**src/rtl/booth_divider.sv**
```systemverilog
// booth_divider: signed 2W/W restoring divider. A result takes 2W+2 cycles, or 2 cycles on divide-by-zero. start is ignored while busy.
// Define DIV_OVF_CHECK_EN to build the quotient-overflow flag; otherwise ovf is a constant 0.
module booth_divider #(
    parameter int WIDTH = 8
) (
    input  logic               clk,
    input  logic               rst_n,
    input  logic               start,
    input  logic [2*WIDTH-1:0] dividend,
    input  logic [WIDTH-1:0]   divisor,
    output logic [WIDTH-1:0]   quotient,
    output logic [WIDTH-1:0]   remainder,
    output logic               busy,
    output logic               done,
    output logic               div_by_zero,
    output logic               ovf
);

    localparam int DW = 2 * WIDTH;
    localparam int CW = $clog2(DW);
    localparam logic [CW-1:0] CNT_LAST = CW'(DW - 1);

    typedef enum logic [1:0] {
        IDLE = 2'd0,
        CALC = 2'd1,
        FIX  = 2'd2,
        DONE = 2'd3
    } state_t;

    state_t            state_q, state_d;
    logic [CW-1:0]     cnt_q, cnt_d;
    logic [WIDTH-1:0]  rem_q, rem_d;
    logic [DW-1:0]     quo_q, quo_d;
    logic [WIDTH-1:0]  dvs_mag_q, dvs_mag_d;
    logic              neg_dvd_q, neg_dvd_d;
    logic              neg_dvs_q, neg_dvs_d;
    logic              dbz_q, dbz_d;
    logic [WIDTH-1:0]  quotient_q, quotient_d;
    logic [WIDTH-1:0]  remainder_q, remainder_d;
    logic              div_by_zero_q, div_by_zero_d;

    logic              accept;
    logic [DW-1:0]     dvd_mag;
    logic [WIDTH-1:0]  dvs_mag;
    logic [WIDTH:0]    shifted;
    logic [WIDTH:0]    trial;

    assign accept  = start && ((state_q == IDLE) || (state_q == DONE));
    assign dvd_mag = dividend[DW-1] ? -dividend : dividend;
    assign dvs_mag = divisor[WIDTH-1] ? -divisor : divisor;

    // R is always below |divisor|, so its top bit is zero between iterations and only
    // the shifted/trial values need the extra bit.
    assign shifted = {rem_q, quo_q[DW-1]};
    assign trial   = shifted - {1'b0, dvs_mag_q};

    always_comb begin
        state_d       = state_q;
        cnt_d         = cnt_q;
        rem_d         = rem_q;
        quo_d         = quo_q;
        dvs_mag_d     = dvs_mag_q;
        neg_dvd_d     = neg_dvd_q;
        neg_dvs_d     = neg_dvs_q;
        dbz_d         = dbz_q;
        quotient_d    = quotient_q;
        remainder_d   = remainder_q;
        div_by_zero_d = div_by_zero_q;

        case (state_q)
            IDLE, DONE: begin
                if (start) begin
                    cnt_d         = '0;
                    rem_d         = '0;
                    dvs_mag_d     = dvs_mag;
                    neg_dvd_d     = dividend[DW-1];
                    neg_dvs_d     = divisor[WIDTH-1];
                    div_by_zero_d = 1'b0;
                    if (divisor == '0) begin
                        // Raw dividend is parked in Q so FIX can return its low bits.
                        dbz_d   = 1'b1;
                        quo_d   = dividend;
                        state_d = FIX;
                    end else begin
                        dbz_d   = 1'b0;
                        quo_d   = dvd_mag;
                        state_d = CALC;
                    end
                end
            end
            CALC: begin
                if (!trial[WIDTH]) begin
                    rem_d = trial[WIDTH-1:0];
                    quo_d = {quo_q[DW-2:0], 1'b1};
                end else begin
                    rem_d = shifted[WIDTH-1:0];
                    quo_d = {quo_q[DW-2:0], 1'b0};
                end
                cnt_d = cnt_q + CW'(1);
                if (cnt_q == CNT_LAST) begin
                    state_d = FIX;
                end
            end
            FIX: begin
                if (dbz_q) begin
                    quotient_d    = '1;
                    remainder_d   = quo_q[WIDTH-1:0];
                    div_by_zero_d = 1'b1;
                end else begin
                    quotient_d  = (neg_dvd_q ^ neg_dvs_q) ? -quo_q[WIDTH-1:0] : quo_q[WIDTH-1:0];
                    remainder_d = neg_dvd_q ? -rem_q : rem_q;
                end
                state_d = DONE;
            end
            default: state_d = IDLE;
        endcase
    end

    always_ff @(posedge clk) begin
        if (!rst_n) begin
            state_q       <= IDLE;
            cnt_q         <= '0;
            rem_q         <= '0;
            quo_q         <= '0;
            dvs_mag_q     <= '0;
            neg_dvd_q     <= 1'b0;
            neg_dvs_q     <= 1'b0;
            dbz_q         <= 1'b0;
            quotient_q    <= '0;
            remainder_q   <= '0;
            div_by_zero_q <= 1'b0;
        end else begin
            state_q       <= state_d;
            cnt_q         <= cnt_d;
            rem_q         <= rem_d;
            quo_q         <= quo_d;
            dvs_mag_q     <= dvs_mag_d;
            neg_dvd_q     <= neg_dvd_d;
            neg_dvs_q     <= neg_dvs_d;
            dbz_q         <= dbz_d;
            quotient_q    <= quotient_d;
            remainder_q   <= remainder_d;
            div_by_zero_q <= div_by_zero_d;
        end
    end

`ifdef DIV_OVF_CHECK_EN
    localparam logic [DW-1:0] Q_LIM_POS = {{(WIDTH + 1){1'b0}}, {(WIDTH - 1){1'b1}}};
    localparam logic [DW-1:0] Q_LIM_NEG = {{WIDTH{1'b0}}, 1'b1, {(WIDTH - 1){1'b0}}};

    logic ovf_q, ovf_d;

    // Q holds the unsigned magnitude, so a negative result may reach one more than a positive one.
    always_comb begin
        ovf_d = ovf_q;
        if (accept) begin
            ovf_d = 1'b0;
        end else if ((state_q == FIX) && !dbz_q) begin
            ovf_d = (neg_dvd_q ^ neg_dvs_q) ? (quo_q > Q_LIM_NEG) : (quo_q > Q_LIM_POS);
        end
    end

    always_ff @(posedge clk) begin
        if (!rst_n) begin
            ovf_q <= 1'b0;
        end else begin
            ovf_q <= ovf_d;
        end
    end

    assign ovf = ovf_q;
`else
    assign ovf = 1'b0;
`endif

    assign quotient    = quotient_q;
    assign remainder   = remainder_q;
    assign div_by_zero = div_by_zero_q;
    assign busy        = (state_q == CALC) || (state_q == FIX);
    assign done        = (state_q == DONE);

endmodule

```
**config.mk**
```make
export PLATFORM = asap7
export DESIGN_NAME = booth_divider
export DESIGN_NICKNAME = d
export VERILOG_FILES = /design/src/rtl/booth_divider.sv
export SDC_FILE = /design/constraint.sdc
export NUM_CORES = 1
export LEC_CHECK = 0
export BUFFER_PORTS_ARGS = -buffer_cell BUFx2_ASAP7_75t_R
export CORE_MARGIN = 1
export CORE_UTILIZATION = 30
export CORNER = TC
export DETAILED_ROUTE_END_ITERATION = 10
export PLACE_DENSITY = 0.52
export SETUP_SLACK_MARGIN = 5.0
export SLEW_MARGIN = 20
export SYNTH_ARGS = -nofsm -noshare
export SYNTH_HDL_FRONTEND = slang
export SYNTH_SLANG_ARGS = --single-unit
```
**constraint.sdc**
```tcl
# times in ps, capacitances in fF
create_clock -name clk -period 710 [get_ports clk]
set_clock_uncertainty 5 [all_clocks]
set_input_delay 106.5 -clock clk [delete_from_list [all_inputs] [get_ports clk]]
set_output_delay 106.5 -clock clk [all_outputs]
set_load 1 [all_outputs]
```
* Yosys cells after proc, flatten, opt, wreduce, memory -nomap -nowiden
Index checks and enable logic that the tools add are counted.
W data, S select, Z words.
** Storage, ports and cells
- Output and inout bits :: 20
- Input port bits :: 27
- Logic and storage cells :: 58
- Flip-flop bits (word level) :: 58
** Cells by class
- Muxes and demuxes :: 23
- Add/subtract/negate cells :: 6
- Reduce and logical (&&, ||, !) cells :: 10
- Eq/ne operators :: 7
- Bitwise operators :: 1
** Operators by type and width (count)
- $mux W8 :: 7
- $mux W16 :: 3
- $pmux W16 S2 :: 1
- $neg A8 Y8 :: 3
- $neg A16 Y16 :: 1
- $pmux W8 S2 :: 1
- $sub A9 B8 Y9 :: 1
- $logic_not A8 Y1 :: 1
- $pmux W4 S2 :: 1
- $mux W2 :: 3
- $ne A2 B2 Y1 const B :: 3
- $pmux W2 S3 :: 1
- $reduce_and A2 Y1 :: 3
- $add A4 B1 Y4 const B :: 1
- $eq A2 B2 Y1 const B :: 2
- $eq A4 B4 Y1 const B :: 1
- $mux W1 :: 4
- $mux W4 :: 1
- $reduce_bool A2 Y1 :: 2
- $reduce_and A3 Y1 :: 1
- $eq A2 B1 Y1 const B :: 1
- $logic_not A2 Y1 :: 1
- $pmux W1 S2 :: 1
- $reduce_or A2 Y1 :: 1
- other kinds (2) :: 2

* Longest topological paths before layout
- Word-level depth :: 5
- Mapped depth :: 10
- Mapped depth without buffers :: 9

* Least setup slack after synthesis
Ideal clock, no wire load.
- Path kind :: input to register
- From :: input port dividend[3]
- To :: register quo_q[14]
- Library setup time :: 20.1 ps
- Arrival time :: 361.6 ps
- Buffers on the path :: 0
- Stages :: 7
- Setup slack :: 323.2 ps
- Data required time :: 684.9 ps
- Cell sequence :: OR4x1 -> OR5x1 -> OR3x1 -> OR4x1 -> NAND2x1 -> XNOR2x1 -> OA211x2
** Between the ends
- Cells in the longest elaborated chain, start to end :: 5
** Ends and longest elaborated chain
- start: declaration :: RTL line 9 : input logic [2*WIDTH-1:0] dividend,
- $neg A16 Y16 :: RTL line 49 : assign dvd_mag = dividend[DW-1] ? -dividend : dividend;
- $mux W16 :: RTL line 49
- $mux W16 :: RTL line 79 : if (divisor == '0) begin
- $mux W16 :: RTL line 72 : if (start) begin
- $pmux W16 S2 :: RTL line 70 : case (state_q)
- end signal: assignment :: RTL line 136 : quo_q <= quo_d;
- end: declaration :: RTL line 33 : logic [DW-1:0] quo_q, quo_d;
No other way between the ends. The select of a mux whose other input is x is not followed.
A chain may end at the register's enable or synchronous reset.

* Worst setup path in the final report
- From :: register state_q[0]
- To :: output port busy
** Between the ends
- Cells in the longest elaborated chain, start to end :: 2
- Elaborated cells on any way between the ends :: 3
- Those cells by class :: 2 x eq/ne; 1 x reduce/logical
** Ends and longest elaborated chain
- start: declaration :: RTL line 30 : state_t state_q, state_d;
- start signal: assignment :: RTL line 133 : state_q <= state_d;
- $eq A2 B1 Y1 / $eq A2 B2 Y1 (equally long branches) :: RTL line 179 : assign busy = (state_q == CALC) || (state_q == FIX);
- $logic_or A1 B1 Y1 * :: RTL line 179
- end: declaration :: RTL line 13 : output logic busy,
Every way passes the cells marked *; elsewhere a longest branch is shown, timed or not.

==> results by stage <==
Drt:
- Dividing the detail-routed via count by the number of cells gives 7.26.
- The first-pass iteration count of the detailed router is 4.
- The per-cell routed wire length is between 2 and 2.5 um.
- For this run, design rule violations remaining after detail routing come to 0.
- The post-route antenna net violation count is 0.
- The count of routing violations after the opening detailed-route iteration is 96.
- The total via count after detailed routing is ~4300.
- The total wire length after detailed routing is roughly 1.2 mm.

Logic synthesis:
- The synthesized netlist devotes 1.51% of its cell area to adder and majority cells.
- The simple-gate area share of the yosys netlist is 19.6%.
- The async set or reset register ratio after synthesis is 0%.
- The number of unique standard cell types used by synthesis is 37.
- The number of nets produced by synthesis is 483.
- Counting flops and latches in the post-synthesis netlist gives 58.
- Each instance of the synthesized netlist takes up on average 0.125 um2.
- The synthesized-area fraction occupied by xor and xnor cells is 10.1%.
- The synthesized design spends more area on one cell type than any other, namely DFFHQNx1.
- Summing the sequential cell areas from Yosys gives ~30% of the chip area.
- The commonest register cell after synthesis is DFFHQNx1.
- Summing the areas of all compound-gate instances in the mapped netlist gives approximately 31% of the synthesized area.
- In the post-synthesis netlist, the biggest area contributors are DFFHQNx1 (30%), OA211x2 (7.2%), XNOR2x2 (6.2%).
- The top cell type by area accounts for 29.7% of the synthesized area.
- The post-synthesis cell count is 455.
- Summing every instance area after synthesis gives 57.0 um2.
- The dominant combinational cell family by area after synthesis is compound AO/OA/AOI/OAI gates.
- The number of synthesis warnings is 1.
- Yosys instantiated no cell more often than DFFHQNx1.
- After synthesis, the most frequently instantiated cells are DFFHQNx1 (58), INVx1 (44), OA211x2 (35).

Timing:
- The post-route clock period utilization is 62.9%.
- The number of failing hold endpoints at the final stage was 0.
- The top achievable clock speed is 2240 MHz.
- Setup violations remaining at the end of the flow were counted as 0.
- The worst hold-check slack is 53.4 ps.
- The remaining max-slew budget at the tightest pin is around half.
- For the pin with the worst max-slew slack, the measured transition is around 160 ps.
- The clock period could shrink to 447 ps.
- In the final timing run, aggregate negative setup slack is 0 ps.
- The final count of pins violating max slew came to 0.
- Setup repair after global routing left no endpoint under its margin.

Setup path:
- The worst-case register-to-register setup slack is around 310 ps.
- The cell with the most instances on the worst path is NAND2x1.
- STA classifies the critical path startpoint as a flop.
- The depth of the worst register-to-register path is 9.
- Walking the worst path, the cells encountered are INVx1 -> NAND2x1 -> BUFx3 -> NAND2x1 -> BUFx2.
- The critical path is of the reg2out type.
- The sort of element at the end of the critical path is an output port.
- The timing startpoint of the critical path is state_q[0].
- The critical path ends at busy.
- The endpoint of the worst-slack reg-to-reg timing path is rem_q[2].
- The stage delay of the slowest cell on the critical path is approximately 86 ps.
- For the worst setup path, the data required time is roughly 600 ps.
- The data arrival time at the worst-slack endpoint is 335 ps.
- The largest fanout on the critical path is 21.
- For this design, the slowest cell found on the critical path is DFFHQNx1.
- The launching point of the worst reg2reg path is dvs_mag_q[0].

Clock network:
- The clock latency on the worst-skew pair is 62 ps.
- TritonCTS built the clock tree.
- The clock tree root buffer cell is BUFx4.
- Buffers inserted during clock tree synthesis total 9.
- The worst-case clock buffer depth is 2.
- The number of buffers inserted for hold repair after clock tree synthesis is 0.
- After clock tree synthesis, the clock-pin slew on the worst setup and hold paths is ~21 ps.
- The buffer count from post-CTS setup fixing is 0.
- The total number of H-tree levels is 3.
- The total of cells resized after clock tree synthesis is 0.
- The total clock sinks is 58.

Placed design:
- Port buffering added 45 buffers.
- The detailed placer's ending HPWL is around 900 um.
- Routability-driven placement finished with a final weighted congestion of 0.531.
- The instance count after placement with tap cells included is 571.

Min path:
- The type of the tightest min-delay check is reg2reg.

Layout:
- 0 antenna diodes ended up in the layout.
- The sequential cells in the finished layout cover a total of approximately 17 um2.
- The post-layout net count is between 500 and 600.
- Compared with the post-synthesis result, the final layout area differs by 9.53%.
- The count of filler cells inserted in the layout is between 900 and 1000.
- The non-filler instance count after layout is 587.
- The fraction of final layout cells sized beyond drive strength 1 is 41.1%.
- Summing all multi-input logic gate instances after layout gives 35.5 um2.

Pwr:
- Power comes to between 0.0003 and 0.0004 W.
- The worst vdd rail ir drop is roughly 1 mV.
- The power per unit of standard cell area is roughly 5700 nW/um2.
- The leakage power figure is 53.1 nW.

Global routing:
- The via count of the first global-routing pass was 3867.
- The wire length of the first global-routing pass is 1.96 mm.
- The largest net degree at the start of global routing is 47.
- In the global route stage, overall resource usage came out at 6.19%.
- After global routing the overflow that remains totals 0.

Die:
- The effective utilization at floorplan is 30.8%.
- Pin placement for this block handled 47 I/O pins.
- The die width is between 15 and 20 um.
- The die area is between 200 and 250 um2.
- The floorplan die height is 15.8 um.
- After floorplanning, the core was divided into 50 placement rows.
- The core region is around 190 um2.

Flow run:
- The tool flagged a number of max-cap violations equal to 0.

Status:
- The flow ran to the end, and the final reports show no timing, DRC or antenna violations.
-- worst min-delay path by stage --
| stage | start | endpoint | slack [ps] | cells past startpoint |
|---|---|---|---|---|
| 3_3_place_gp | remainder[0] | remainder[0] | 54 | 1 |
| 3_5_place_dp | remainder[3] | remainder[3] | 53 | 1 |
| 5_1_grt | remainder[3] | remainder[3] | 54 | 1 |
| 4_1_cts | remainder[3] | remainder[3] | 54 | 1 |
| 6_report | remainder[4] | remainder[4] | 53 | 1 |
| 2_1_floorplan | remainder[0] | remainder[0] | 51 | 1 |
-- per-stage QoR --
step / setup WS, ps / utilization, % / area (um2)
2_1_floorplan: 323 / - / 57.0
3_3_place_gp: 273 / 32.9 / 60.9
3_5_place_dp: 270 / 32.9 / 60.9
4_1_cts: 265 / 33.7 / 62.5
5_1_grt: 248 / 33.7 / 62.5
6_report: 263 / 33.7 / 62.5
-- power breakdown --
group	total (W)	internal, W	switching (W)
clock	0.0000733	0.0000362	0.0000371
combinational	0.000146	0.0000745	0.0000710
sequential	0.000139	0.000120	0.0000194
total	0.000358	0.000230	0.000127
-- sequential cells by signal, indices dropped and copies added (netlist names) --
signal	cells
quotient	8
dbz_q	1
quo_q	16
state_q	2
cnt_q	4
neg_dvs_q	1
rem_q	8
dvs_mag_q	8
neg_dvd_q	1
div_by_zero	1
remainder	8
-- worst max-delay path, delay by kind of cell, from the launching register on --
family | cells | cell delay (ps)
buffers and inverters | 3 | 133
flip-flops | 1 | 86
AND/OR/NAND/NOR | 2 | 51
-- layout by cell type (no fill, tap or decap), drive strengths merged, types with 8 or more instances in the layout --
cell type and n:
INV 48, NAND2 21, XOR2 13, BUF 61
OR3 27, DFFHQN 58, OA211 35, NOR2 15
AO22 15, OAI21 10, AO32 8, AO21 25
AND3 25, XNOR2 23, OA21 30, OAI22 8
OR2 11, AND2 16
-- logic make-up (layout without fill, tap and decap cells) --
kind of cell,count (synthesis),in the layout
simple gates,125,125
other cells,1,1
flops,58,58
fa+ha+maj,6,6
buf+inv,77,109
compound gates,152,152
xor+xnor,36,36
-- per-layer routing --
metal	wire length, um	global-route usage, %
M2	540	14.8
M3	569	11.4
M4	78	1.62
M5	41	2.46
M6	0	0
M7	0	0
-- area by class of cell --
| type | count | area share, % |
|---|---|---|
| inverters | 47 | 3.41 |
| flip-flops and latches | 58 | 27.1 |
| repair buffers | 46 | 5.39 |
| tie cells | 1 | 0.0700 |
| clock buffers | 15 | 2.45 |
| clock inverters | 1 | 0.117 |
| well taps | 100 | 4.67 |
| multi-input cells | 319 | 56.8 |
Power figures use the tool's default switching activity.
